`config.mk`:
```
export PLATFORM = asap7
export DESIGN_NAME = ddr_cmd_sched_flat
export DESIGN_NICKNAME = d
export VERILOG_FILES = /design/src/rtl/ddr_cmd_sched_if.sv /design/src/rtl/ddr_cmd_sched.sv /design/src/flat_wrapper.sv
export SDC_FILE = /design/constraint.sdc
export NUM_CORES = 1
export LEC_CHECK = 0
export BUFFER_PORTS_ARGS = -buffer_cell BUFx3_ASAP7_75t_R
export CAP_MARGIN = 30
export CELL_PAD_IN_SITES_DETAIL_PLACEMENT = 0
export CELL_PAD_IN_SITES_GLOBAL_PLACEMENT = 2
export CORE_UTILIZATION = 37
export CORNER = TC
export DETAILED_ROUTE_END_ITERATION = 8
export GPL_TIMING_DRIVEN = 0
export PLACE_DENSITY_LB_ADDON = 0.1
export SLEW_MARGIN = 20
export SYNTH_ARGS = -nofsm -noshare
export SYNTH_HDL_FRONTEND = slang
export SYNTH_SLANG_ARGS = --single-unit
```
`constraint.sdc`:
```
# times in ps, capacitances in fF
create_clock -name clk -period 430 [get_ports clk]
set_clock_uncertainty 10 [all_clocks]
set_input_delay 107.5 -clock clk [delete_from_list [all_inputs] [get_ports clk]]
set_output_delay 107.5 -clock clk [all_outputs]
set_load 2 [all_outputs]
```
`src/rtl/ddr_cmd_sched_if.sv`:
```
// rtl/ddr_cmd_sched_if.sv - request handshake and CBA FIFO write port of the DDR command scheduler
interface ddr_cmd_sched_if;
  logic        req_valid;
  logic        req_we;
  logic [24:0] req_adr;
  logic        req_ack;
  logic [17:0] cba_din;
  logic        cba_wr;
  logic        cba_full;

  // Requester / FIFO side: drives requests and FIFO status, observes commands
  modport master (
    output req_valid, req_we, req_adr, cba_full,
    input  req_ack, cba_din, cba_wr
  );

  // Scheduler side
  modport slave (
    input  req_valid, req_we, req_adr, cba_full,
    output req_ack, cba_din, cba_wr
  );
endinterface

```
`src/rtl/ddr_cmd_sched.sv`:
```
// rtl/ddr_cmd_sched.sv - DDR init, auto-refresh and closed-page ACT/RW/PRE command sequencer
module ddr_cmd_sched #(
  parameter int INIT_WAIT        = 20000,
  parameter int REFRESH_INTERVAL = 750
) (
  input  logic           clk,
  input  logic           reset_n,
  ddr_cmd_sched_if.slave bus,
  output logic           init_done
);

  localparam logic [2:0] S_WAIT = 3'd0;
  localparam logic [2:0] S_INIT = 3'd1;
  localparam logic [2:0] S_IDLE = 3'd2;
  localparam logic [2:0] S_REF  = 3'd3;
  localparam logic [2:0] S_ACT  = 3'd4;
  localparam logic [2:0] S_RW   = 3'd5;
  localparam logic [2:0] S_PRE  = 3'd6;

  // {ras_n, cas_n, we_n}
  localparam logic [2:0] C_MRS   = 3'b000;
  localparam logic [2:0] C_AR    = 3'b001;
  localparam logic [2:0] C_PRE   = 3'b010;
  localparam logic [2:0] C_ACT   = 3'b011;
  localparam logic [2:0] C_WRITE = 3'b100;
  localparam logic [2:0] C_READ  = 3'b101;
  localparam logic [2:0] C_NOP   = 3'b111;

  localparam logic [14:0] WAIT_LOAD = 15'(INIT_WAIT - 1);
  localparam logic [9:0]  REF_LOAD  = 10'(REFRESH_INTERVAL - 1);

  logic [2:0]  state;
  logic [14:0] wait_cnt;
  logic [2:0]  step;
  logic [9:0]  ref_cnt;
  logic        ref_pending;
  logic        ref_wrap;
  logic [1:0]  bank;
  logic        emit;
  logic        push;
  logic [17:0] cmd_word;
  logic        unused_adr_bits;

  // Burst-aligned column: the low two address bits carry no information
  assign unused_adr_bits = ^bus.req_adr[1:0];

  // Command word presented in the current state; NOP outside emitting states
  always_comb begin
    emit     = 1'b1;
    cmd_word = {C_NOP, 15'd0};
    case (state)
      S_INIT: begin
        case (step)
          3'd0:    cmd_word = {C_PRE, 2'b00, 13'h0400};
          3'd1:    cmd_word = {C_MRS, 2'b01, 13'h0000};
          3'd2:    cmd_word = {C_MRS, 2'b00, 13'h0122};
          3'd3:    cmd_word = {C_PRE, 2'b00, 13'h0400};
          3'd4:    cmd_word = {C_AR,  2'b00, 13'h0000};
          3'd5:    cmd_word = {C_AR,  2'b00, 13'h0000};
          default: cmd_word = {C_MRS, 2'b00, 13'h0022};
        endcase
      end
      S_REF:   cmd_word = {C_AR, 2'b00, 13'h0000};
      S_ACT:   cmd_word = {C_ACT, bus.req_adr[24:23], bus.req_adr[22:10]};
      S_RW:    cmd_word = {bus.req_we ? C_WRITE : C_READ, bank, 3'b000, bus.req_adr[9:2], 2'b00};
      S_PRE:   cmd_word = {C_PRE, bank, 13'h0000};
      default: emit = 1'b0;
    endcase
  end

  // A command leaves only when the FIFO can take it; the word is held while stalled
  assign push        = emit & ~bus.cba_full;
  assign bus.cba_wr  = push;
  assign bus.cba_din = cmd_word;
  assign bus.req_ack = push & (state == S_RW);
  assign ref_wrap    = init_done & (ref_cnt == 10'd0);

  // Main sequencer: power-up wait, init steps, then refresh-first request servicing
  always_ff @(posedge clk or negedge reset_n) begin
    if (!reset_n) begin
      state     <= S_WAIT;
      wait_cnt  <= WAIT_LOAD;
      step      <= 3'd0;
      init_done <= 1'b0;
      bank      <= 2'b00;
    end else begin
      case (state)
        S_WAIT: begin
          if (wait_cnt == 15'd0) begin
            state <= S_INIT;
            step  <= 3'd0;
          end else begin
            wait_cnt <= wait_cnt - 15'd1;
          end
        end
        S_INIT: begin
          if (push) begin
            if (step == 3'd6) begin
              init_done <= 1'b1;
              state     <= S_IDLE;
            end else begin
              step <= step + 3'd1;
            end
          end
        end
        S_IDLE: begin
          if (ref_pending)        state <= S_REF;
          else if (bus.req_valid) state <= S_ACT;
        end
        S_REF: if (push) state <= S_IDLE;
        S_ACT: begin
          if (push) begin
            bank  <= bus.req_adr[24:23];
            state <= S_RW;
          end
        end
        S_RW:    if (push) state <= S_PRE;
        S_PRE:   if (push) state <= S_IDLE;
        default: state <= S_WAIT;
      endcase
    end
  end

  // Refresh timer: held loaded until init completes, then flags a refresh on every wrap
  always_ff @(posedge clk or negedge reset_n) begin
    if (!reset_n) begin
      ref_cnt     <= REF_LOAD;
      ref_pending <= 1'b0;
    end else begin
      if (!init_done || ref_cnt == 10'd0) ref_cnt <= REF_LOAD;
      else                                ref_cnt <= ref_cnt - 10'd1;
      if (ref_wrap)                       ref_pending <= 1'b1;
      else if (state == S_REF && push)    ref_pending <= 1'b0;
    end
  end

endmodule

```
`src/flat_wrapper.sv`:
```
// flat-port wrapper written by rule: the top's interface ports become plain ports
module ddr_cmd_sched_flat 
#(
  parameter int INIT_WAIT        = 20000,
  parameter int REFRESH_INTERVAL = 750
)
  (clk, reset_n, init_done, bus_req_valid, bus_req_we, bus_req_adr, bus_cba_full, bus_req_ack, bus_cba_din, bus_cba_wr);
  ddr_cmd_sched_if bus_i ();
  input  logic clk;
  input  logic reset_n;
  output logic init_done;
  input wire logic [$bits(bus_i.req_valid)-1:0] bus_req_valid;
  input wire logic [$bits(bus_i.req_we)-1:0] bus_req_we;
  input wire logic [$bits(bus_i.req_adr)-1:0] bus_req_adr;
  input wire logic [$bits(bus_i.cba_full)-1:0] bus_cba_full;
  output wire logic [$bits(bus_i.req_ack)-1:0] bus_req_ack;
  output wire logic [$bits(bus_i.cba_din)-1:0] bus_cba_din;
  output wire logic [$bits(bus_i.cba_wr)-1:0] bus_cba_wr;
  assign bus_i.req_valid = bus_req_valid;
  assign bus_i.req_we = bus_req_we;
  assign bus_i.req_adr = bus_req_adr;
  assign bus_i.cba_full = bus_cba_full;
  assign bus_req_ack = bus_i.req_ack;
  assign bus_cba_din = bus_i.cba_din;
  assign bus_cba_wr = bus_i.cba_wr;
  ddr_cmd_sched #(.INIT_WAIT(INIT_WAIT), .REFRESH_INTERVAL(REFRESH_INTERVAL)) u_core (.clk(clk), .reset_n(reset_n), .bus(bus_i), .init_done(init_done));
endmodule
```
==> impl_metrics.py, run 1 <==
metrics = {
    "detailed_routing": {
        "vias": 2227,
        "route.detailed.wl_per_inst_um": 1.717,
        "firstDrtPassIters": 6,
        "drcViolationCount": 0,
        "wirelength_um": 613,
        "ant_nets": 0,
        "drt_iter0_drc": 63,
        "routed_via_density": 6.238,
    },
    "sta": {
        "fin_setup_tns_ps": 0,
        "maxSlewHeadroom_pct": 60.00,
        "min_period_ps": 417.5,
        "worst_pin_slew_ps": 128.0,
        "timing.final.crit_share_pct": 97.10,
        "slew_violations": 0,
        "setup_viol": 0,
        "finalHoldViolations": 0,
        "grt_setup_unrepaired": "false",
        "fmax_mhz": 2395,
        "fin_ws_ps": 12.47,
    },
    "yosys": {
        "synth_ff_type": "DFFASRHQNx1",
        "syn_area_um2": 30.72,
        "synth_xor_xnor_area_share_pct": 11.01,
        "synthArstFlopShare_pct": 100.0,
        "ys_seq_elements": 35,
        "netlist-cell-type-count": 30,
        "synth_comb_area_leader": "simple AND/OR/NAND/NOR gates",
        "ys_seq_area_share_pct": 43.19,
        "synth_compound_area_share_pct": 17.13,
        "avgSynthCellArea_um2": 0.1536,
        "yosys.area_share.simple_pct": 24.73,
        "synth-adder-area-share_pct": 0,
        "synth_warnings": 1,
        "syn_inst": 200,
    },
    "clocking": {
        "clock_latency_ps": 55,
        "cts_sinks": 35,
        "cts_max_level": 2,
        "cts_tree": "done",
        "hold_buffers": 0,
        "numCtsBuffers": 5,
        "cts-root-buf": "BUFx2",
        "clockBufferDepth": 2,
        "clk_pin_slew_ps": 38,
    },
    "power_and_ir_drop": {
        "p_int_uw": 211.7,
        "pwr-share-seq_pct": 26.0,
        "ir_drop_uv": 2118,
        "p_clk_share_pct": 14.5,
        "sw_frac_of_total_pct": 42.82,
        "leakage_nw": 31.09,
        "p_total_uw": 370.2,
        "switching_power_uw": 158.5,
        "comb_power_share_pct": 59.5,
        "powerDensity_mw_per_mm2": 9464,
    },
    "floorplan": {
        "num_rows": 33,
        "die_area_um2": 123.5,
        "coreArea_um2": 80.83,
        "initial_utilization_pct": 38.00,
        "die_x_um": 11.11,
        "dieHeight_um": 11.11,
        "ios": 51,
    },
    "placed_design": {
        "io_buffers": 48,
        "dp_hpwl_um": 459.5,
        "pre_cts_slack_ps": 39.52,
        "place_inst": 348,
        "gp_congestion": 0.5317,
    },
    "grt": {
        "grt_pass1_vias": 2074,
        "grt-ovfl-total": 0,
        "grt_pass1_wl_um": 992,
        "grt_util_all_layers_pct": 6.209,
        "grt_max_degree": 36,
    },
    "cells_and_area": {
        "drive_gt1_share_pct": 40.89,
        "regArea_um2": 13.27,
        "layoutNonFillerInstCount": 357,
        "fillers": 480,
        "multi_input_area_um2": 16.26,
        "num_antenna_cells": 0,
        "fin_nets": 320,
        "area_growth_pct": 27.34,
    },
    "hold_path": {
        "hp-start": "u_core.wait_cnt[14]$_DFFE_PN1P_",
        "whs_path_depth": 1,
        "hp-class": "flip-flop to flip-flop",
        "min_to": "u_core.wait_cnt[14]$_DFFE_PN1P_",
    },
    "setup_path": {
        "crit_family": "buffers and inverters",
        "rr_worst_depth": 5,
        "critPathArrivalTime_ps": 300,
        "crit_required_ps": 313,
        "endpoint_kind": "primary output",
        "crit_buf_inv": 3,
        "crit_fanout": 10,
        "cp_cell_sequence": "BUFx2 -> BUFx2 -> AND3x1 -> AO221x1 -> BUFx3",
        "slowest_delay_ps": 60,
        "cp-start-kind": "flip-flop",
        "path_common_cell": "BUFx2",
        "timing.rr.end": "u_core.state[0]$_DFFE_PN0P_",
        "rr_startpoint": "u_core.step[0]$_DFFE_PN0P_",
        "crit_slowest_cell": "DFFASRHQNx1",
        "r2r_slack_ps": 135,
        "worstSetupPathType": "flip-flop to primary output",
    },
    "run": {
        "cap_violations": 0,
    },
    "status": {
        "status": "finished clean",
    },
}
[worst max-delay path by stage]
stage | from | end | depth (start not counted)
floorplan | u_core.state[2]$_DFFE_PN0P_ | bus_cba_din[2] | 5
global placement | u_core.state[2]$_DFFE_PN0P_ | bus_cba_din[3] | 6
detailed placement | u_core.state[2]$_DFFE_PN0P_ | bus_cba_din[6] | 6
CTS | u_core.state[2]$_DFFE_PN0P_ | bus_cba_din[6] | 6
global route | u_core.state[1]$_DFFE_PN0P_ | bus_cba_din[5] | 5
finish | u_core.state[1]$_DFFE_PN0P_ | bus_cba_din[5] | 5
[layout make-up]
cell class                      instances  area share (%)
Buffer                                  8           1.677
Clock buffer                            5          0.9318
Clock inverter                          3          0.7454
Inverter                               12           1.379
Multi-Input combinational cell        144           41.56
Sequential cell                        35           33.92
Tap cell                               66           4.920
Tie cell                               35           3.914
Timing Repair Buffer                   49           10.96
[per-layer routing]
layer | GRT usage [%] | wire (um) | up-vias
M1 | - | - | 858
M2 | 14.33 | 242 | 1234
M4 | 1.774 | 43 | 35
M5 | 1.877 | 28 | 0
M6 | 0 | 0 | 0
M7 | 0 | 0 | -
M3 | 12.25 | 297 | 100
[power by group through the flow]
| stage | clock network (mW) | logic (mW) | registers [mW] |
|---|---|---|---|
| after floorplan | 0 | 0.161 | 0.0988 |
| after global placement | 0 | 0.218 | 0.0999 |
| after detailed placement | 0 | 0.218 | 0.100 |
| after CTS | 0.0561 | 0.222 | 0.0962 |
| after global routing | 0.0578 | 0.232 | 0.0973 |
| final | 0.0538 | 0.220 | 0.0962 |
[cells in the mapped netlist, drive strengths merged (7+ instances only)]
library cell	number	area share, %
AOI21	7	2.7
AND2	10	2.8
BUF	8	2.1
NAND2	10	2.8
NOR2	9	2.6
AO21	11	3.1
INV	12	1.7
XNOR2	16	8.4
AND4	8	2.7
DFFASRHQN	35	43
AND5	7	4.4
OA21	9	3.0
AND3	19	5.5
[through the flow]
step	cell area [um2]	hold WS, ps	util, %
floorplan	32.21	48.63	-
global placement	38.33	50.35	47.42
detailed placement	38.33	50.91	47.42
CTS	39.09	48.79	48.36
global route	39.12	49.63	48.39
finish	39.12	48.75	48.39
[sequential cells by signal, indices dropped and copies added, names as in the netlist]
| register | flops |
|---|---|
| u_core.wait_cnt | 15 |
| u_core.ref_cnt | 10 |
| u_core.state | 3 |
| u_core.step | 3 |
| u_core.ref_pending | 1 |
| u_core.bank | 2 |
| u_core.init_done | 1 |
[placed cells by master (no fill, tap or decap), types with 4 or more instances in the layout]
cell type    count
AND2x2          10
AND3x1          16
AND4x1           8
AND5x1           4
AO21x1          11
AO221x1          4
AO22x1           6
AOI21x1          7
BUFx2           10
BUFx3           51
DFFASRHQNx1     35
INVx1           11
NAND2x1         10
NOR2x1           9
OA21x2           9
OAI21x1          4
OR2x2            4
OR3x1            5
TIEHIx1         35
XNOR2x2         15
XOR2x2           5
[worst register-to-register path: cells and delay by family, from the launching register on]
family                 cells  stage delay, ps
AOI/OAI and AO/OA          2              57
and+or+nand+nor            2              91
DFF                        1              82
buffers and inverters      1              35
[kinds of logic after synthesis]
logic type	after synthesis
buffers and inverters	20
other	1
flip-flops	35
AO/OA/AOI/OAI	47
XOR/XNOR	21
AND/OR/NAND/NOR	76
[what timing repair did]
item                                    4_1_cts  5_1_grt
setup buffers                                 1        0
resized for setup                             1        2
endpoints found under the setup margin       12       10
endpoints found under the hold margin         0        0
(Power assumes the default switching activity.)
==> run 2: changes to the inputs <==
--- a/config.mk
+++ b/config.mk
@@ -9,6 +9,7 @@
 export CAP_MARGIN = 30
 export CELL_PAD_IN_SITES_DETAIL_PLACEMENT = 0
 export CELL_PAD_IN_SITES_GLOBAL_PLACEMENT = 2
+export CORE_MARGIN = 1.5
 export CORE_UTILIZATION = 37
 export CORNER = TC
 export DETAILED_ROUTE_END_ITERATION = 8
==> impl_metrics.py, run 2 (same netlist as run 1, synthesis figures left out) <==
metrics = {
    "setup_path": {
        "crit_family": "compound AO/OA/AOI/OAI gates",
        "crit_start": "u_core.state[1]$_DFFE_PN0P_",
        "slowest_delay_ps": 61,
        "endpoint": "bus_cba_din[5]",
        "worstSetupPathType": "flip-flop to primary output",
        "r2r_slack_ps": 134,
        "cp_cell_sequence": "BUFx2 -> NAND2x1 -> NOR2x1 -> OA211x2 -> AO221x1 -> BUFx3",
        "critPathArrivalTime_ps": 295,
        "endpoint_kind": "primary output",
        "rr_worst_depth": 5,
        "timing.rr.end": "u_core.state[0]$_DFFE_PN0P_",
        "rr_startpoint": "u_core.step[0]$_DFFE_PN0P_",
        "crit_buf_inv": 2,
        "crit_slowest_cell": "DFFASRHQNx1",
        "cp-start-kind": "flip-flop",
        "crit_required_ps": 313,
        "crit_fanout": 8,
        "crit_cells": 6,
    },
    "cells_and_area": {
        "num_antenna_cells": 0,
        "area_growth_pct": 27.62,
        "final_common_cell": "BUFx3",
        "largest_reg_flops": 15,
        "drive_gt1_share_pct": 41.24,
        "layout_common_cells": "51 x BUFx3, 35 x DFFASRHQNx1, 35 x TIEHIx1",
        "reg_top3": "u_core.wait_cnt x15, u_core.ref_cnt x10",
        "top_register": "u_core.wait_cnt",
        "fin_nets": 320,
    },
    "sta": {
        "setup_viol": 0,
        "slew_violations": 0,
        "timing.final.crit_share_pct": 95.99,
        "fmax_mhz": 2423,
        "min_period_ps": 412.7,
        "worst_pin_slew_ps": 127.9,
        "finalHoldViolations": 0,
        "fin_setup_tns_ps": 0,
        "maxSlewHeadroom_pct": 60.04,
        "grt_setup_unrepaired": "false",
    },
    "grt": {
        "grt_pass1_vias": 2063,
        "grt-ovfl-total": 0,
        "grt_util_all_layers_pct": 5.319,
        "grt_max_degree": 36,
        "grt_pass1_wl_mm": 1.023,
    },
    "floorplan": {
        "dieHeight_um": 12.11,
        "die_x_um": 12.11,
        "coreArea_um2": 80.83,
        "initial_utilization_pct": 38.00,
        "num_rows": 33,
        "die_area_um2": 146.7,
        "ios": 51,
    },
    "detailed_routing": {
        "ant_nets": 0,
        "wirelength_um": 636,
        "route.detailed.wl_per_inst_um": 1.782,
        "firstDrtPassIters": 4,
        "drt_iter0_drc": 43,
        "routed_via_density": 6.258,
        "drcViolationCount": 0,
        "vias": 2234,
    },
    "placed_design": {
        "io_buffers": 48,
        "gp_congestion": 0.5220,
        "dp_hpwl_um": 481.5,
    },
    "clocking": {
        "hold_buffers": 0,
        "clock_latency_ps": 54,
        "cts-root-buf": "BUFx2",
        "clk_pin_slew_ps": 37,
        "cts_max_level": 2,
        "cts_sinks": 35,
        "numCtsBuffers": 5,
        "cts_tree": "done",
        "clockBufferDepth": 2,
    },
    "power_and_ir_drop": {
        "leakage_nw": 31.24,
        "powerDensity_mw_per_mm2": 9589,
        "p_total_uw": 375.9,
        "ir_drop_uv": 2327,
    },
    "hold_path": {
        "hp-class": "flip-flop to flip-flop",
        "hp-start": "u_core.wait_cnt[14]$_DFFE_PN1P_",
    },
    "status": {
        "status": "finished clean",
    },
    "run": {
        "cap_violations": 0,
    },
}
[run 2: changes by cell type in the layout (fill, tap and decap cells not counted)]
cell    delta
AND3x1     -1
AND3x2     +1
BUFx8      +1
INVx5      -1
[run 2: power by group]
group / leakage [nW] / internal (mW) / switching, mW
registers: 5.59 / 0.0857 / 0.0107
clock network: 0.810 / 0.0223 / 0.0365
logic: 24.8 / 0.110 / 0.111
[run 2: repair_timing]
| action | in CTS | in global routing |
|---|---|---|
| resized for setup | 1 | 3 |
| cloned | 0 | 0 |
| setup endpoints to repair | 12 | 11 |
| setup buffers | 1 | 0 |
[run 2: worst min-delay path by stage]
| stage | endpoint | cells after the start |
|---|---|---|
| after global routing | u_core.wait_cnt[14]$_DFFE_PN1P_ | 1 |
| after floorplan | u_core.wait_cnt[14]$_DFFE_PN1P_ | 1 |
| final | u_core.wait_cnt[14]$_DFFE_PN1P_ | 1 |
| after detailed placement | u_core.wait_cnt[14]$_DFFE_PN1P_ | 1 |
| after global placement | u_core.wait_cnt[14]$_DFFE_PN1P_ | 1 |
| after CTS | u_core.wait_cnt[14]$_DFFE_PN1P_ | 1 |
[run 2: area by class of cell]
class / count / area [um2]
Sequential cell: 35 / 13.27
Tap cell: 66 / 1.925
Buffer: 8 / 0.6561
Tie cell: 35 / 1.531
Clock inverter: 2 / 0.1895
Fill cell: 484 / 41.63
Multi-Input combinational cell: 144 / 16.27
Timing Repair Buffer: 49 / 4.287
Clock buffer: 6 / 0.5395
Inverter: 12 / 0.5395
[run 2: through the flow]
step	instances	setup WS (ps)	utilization [%]	instance area, um2	hold WS (ps)
final	357	17.26	48.50	39.21	49.04
after global routing	357	1.394	48.50	39.21	50.59
after CTS	357	3.107	48.45	39.16	49.19
after detailed placement	348	40.28	47.42	38.33	51.11
after global placement	348	38.96	47.42	38.33	50.38
after floorplan	234	78.05	-	32.21	48.63
[run 2: routing by layer]
layer / vias to the layer above / global-route usage [%] / wire [um]
M4: 36 / 1.344 / 37
M2: 1251 / 11.81 / 261
M3: 89 / 10.92 / 307
M1: 858 / - / -
M7: - / 0 / 0
M5: 0 / 1.717 / 29
M6: 0 / 0 / 0
==> run 3: changes to the inputs <==
--- a/config.mk
+++ b/config.mk
@@ -10,7 +10,7 @@
 export CELL_PAD_IN_SITES_DETAIL_PLACEMENT = 0
 export CELL_PAD_IN_SITES_GLOBAL_PLACEMENT = 2
 export CORE_MARGIN = 1.5
-export CORE_UTILIZATION = 37
+export CORE_UTILIZATION = 40
 export CORNER = TC
 export DETAILED_ROUTE_END_ITERATION = 8
 export GPL_TIMING_DRIVEN = 0
==> constraint.sdc (replaced) <==
# times in ps, capacitances in fF
create_clock -name clk -period 500 [get_ports clk]
set_clock_uncertainty 10 [all_clocks]
set_input_delay 125 -clock clk [delete_from_list [all_inputs] [get_ports clk]]
set_output_delay 125 -clock clk [all_outputs]
set_load 2 [all_outputs]
==> impl_metrics.py, run 3 (same netlist as run 1, synthesis figures left out) <==
metrics = {
    "status": {
        "status": "finished clean",
    },
    "sta": {
        "min_period_ps": 468.3,
        "finalHoldViolations": 0,
        "fin_setup_tns_ps": 0,
        "worst_pin_slew_ps": 126.7,
        "worst_hold_slack_ps": 49.77,
        "slew_violations": 0,
        "timing.final.crit_share_pct": 93.66,
        "setup_viol": 0,
        "maxSlewHeadroom_pct": 60.42,
        "fmax_mhz": 2135,
        "grt_setup_unrepaired": "false",
    },
    "floorplan": {
        "ios": 51,
        "dieHeight_um": 11.76,
        "coreArea_um2": 75.58,
        "num_rows": 32,
        "die_x_um": 11.76,
        "die_area_um2": 138.4,
        "initial_utilization_pct": 40.64,
    },
    "grt": {
        "grt_util_all_layers_pct": 5.622,
        "grt_max_degree": 36,
        "grt_pass1_wl_um": 999,
        "grt_pass1_vias": 2039,
        "grt-ovfl-total": 0,
    },
    "setup_path": {
        "crit_required_ps": 365,
        "critPathArrivalTime_ps": 333,
        "cp-start-kind": "flip-flop",
        "rr_startpoint": "u_core.step[0]$_DFFE_PN0P_",
        "path_common_cell": "BUFx3",
        "crit_fanout": 10,
        "r2r_slack_ps": 204,
        "timing.rr.end": "u_core.state[0]$_DFFE_PN0P_",
        "endpoint_kind": "primary output",
        "cp_cell_sequence": "BUFx3 -> INVx1 -> AND3x1 -> BUFx2 -> AO22x1 -> BUFx3",
        "rr_worst_depth": 5,
        "crit_slowest_cell": "DFFASRHQNx1",
        "worstSetupPathType": "flip-flop to primary output",
        "slowest_delay_ps": 78,
    },
    "cells_and_area": {
        "regArea_um2": 13.27,
        "fillers": 458,
        "reg_top3": "u_core.wait_cnt x15, u_core.ref_cnt x10",
        "layoutNonFillerInstCount": 353,
        "layout_common_cells": "49 x BUFx3, 35 x DFFASRHQNx1, 35 x TIEHIx1",
        "top_register": "u_core.wait_cnt",
        "fin_nets": 319,
        "final_common_cell": "BUFx3",
        "multi_input_area_um2": 16.24,
        "num_antenna_cells": 0,
        "area_growth_pct": 26.29,
        "final_core_util_pct": 51.33,
        "largest_reg_flops": 15,
        "drive_gt1_share_pct": 39.79,
    },
    "clocking": {
        "clockBufferDepth": 2,
        "cts_sinks": 35,
        "cts_setup_buffers": 0,
        "cts-root-buf": "BUFx2",
        "cts_tree": "done",
        "post_cts_resized": 0,
        "numCtsBuffers": 5,
        "clk_pin_slew_ps": 32,
        "cts_max_level": 2,
        "clock_latency_ps": 53,
        "hold_buffers": 0,
    },
    "placed_design": {
        "dp_hpwl_um": 478.4,
        "gp_congestion": 0.5421,
        "io_buffers": 48,
        "place_inst": 346,
    },
    "hold_path": {
        "hp-start": "u_core.wait_cnt[14]$_DFFE_PN1P_",
        "whs_path_depth": 1,
        "min_to": "u_core.wait_cnt[14]$_DFFE_PN1P_",
        "hp-class": "flip-flop to flip-flop",
    },
    "power_and_ir_drop": {
        "ir_drop_uv": 1571,
        "powerDensity_mw_per_mm2": 8016,
        "leakage_nw": 30.66,
    },
    "detailed_routing": {
        "ant_nets": 0,
        "wirelength_um": 627,
        "route.detailed.wl_per_inst_um": 1.776,
        "drcViolationCount": 0,
        "drt_iter0_drc": 48,
        "vias": 2216,
        "routed_via_density": 6.278,
        "firstDrtPassIters": 3,
    },
    "run": {
        "cap_violations": 0,
    },
}
==> run 3: changes by cell type in the layout (fill, tap and decap cells not counted), sizes merged <==
cell and change:
BUF -2
==> run 3: per-stage QoR <==
stage	instance area (um2)	power (mW)	setup WS (ps)
detailed placement	38.27	0.2743	92.29
floorplan	32.21	0.2236	130.6
global route	38.80	0.3256	14.85
global placement	38.27	0.2740	92.20
finish	38.80	0.3110	31.70
CTS	38.80	0.3138	28.98
==> run 3: final cells by class <==
| type | count | share of cell area, % |
|---|---|---|
| multi-input combinational | 144 | 41.86 |
| sequential | 35 | 34.20 |
| timing repair buffer | 48 | 10.82 |
| tap | 64 | 4.810 |
| tie | 35 | 3.946 |
| buffer | 8 | 1.654 |
| inverter | 12 | 1.353 |
| clock buffer | 5 | 0.9395 |
| clock inverter | 2 | 0.4134 |
==> run 3: worst max-delay path by stage <==
stage | from | to | slack [ps] | cells past startpoint
finish | u_core.state[2]$_DFFE_PN0P_ | bus_cba_din[3] | 32 | 6
detailed placement | u_core.state[2]$_DFFE_PN0P_ | bus_cba_din[3] | 92 | 6
floorplan | u_core.state[2]$_DFFE_PN0P_ | bus_cba_din[2] | 131 | 5
global placement | u_core.state[2]$_DFFE_PN0P_ | bus_cba_din[6] | 92 | 6
global route | u_core.state[2]$_DFFE_PN0P_ | bus_cba_din[7] | 15 | 6
CTS | u_core.state[2]$_DFFE_PN0P_ | bus_cba_din[3] | 29 | 6
==> run 3: power breakdown <==
group | internal (mW) | total [mW] | switching (mW)
registers | 0.0738 | 0.0838 | 0.0100
clock network | 0.0120 | 0.0405 | 0.0285
logic | 0.0927 | 0.187 | 0.0940
==> run 3: per-layer routing <==
layer,wire (um),global-route usage (%),vias up
M7,0,0,-
M6,0,0,0
M5,46,2.308,0
M4,40,1.542,40
M3,290,10.97,94
M2,250,12.68,1227
M1,-,-,855
==> run 3: critical path, delay by kind of cell, from the launching register on <==
family / cells / cell delay, ps
flops: 1 / 78
buf+inv: 4 / 127
compound gates: 1 / 29
simple gates: 1 / 45
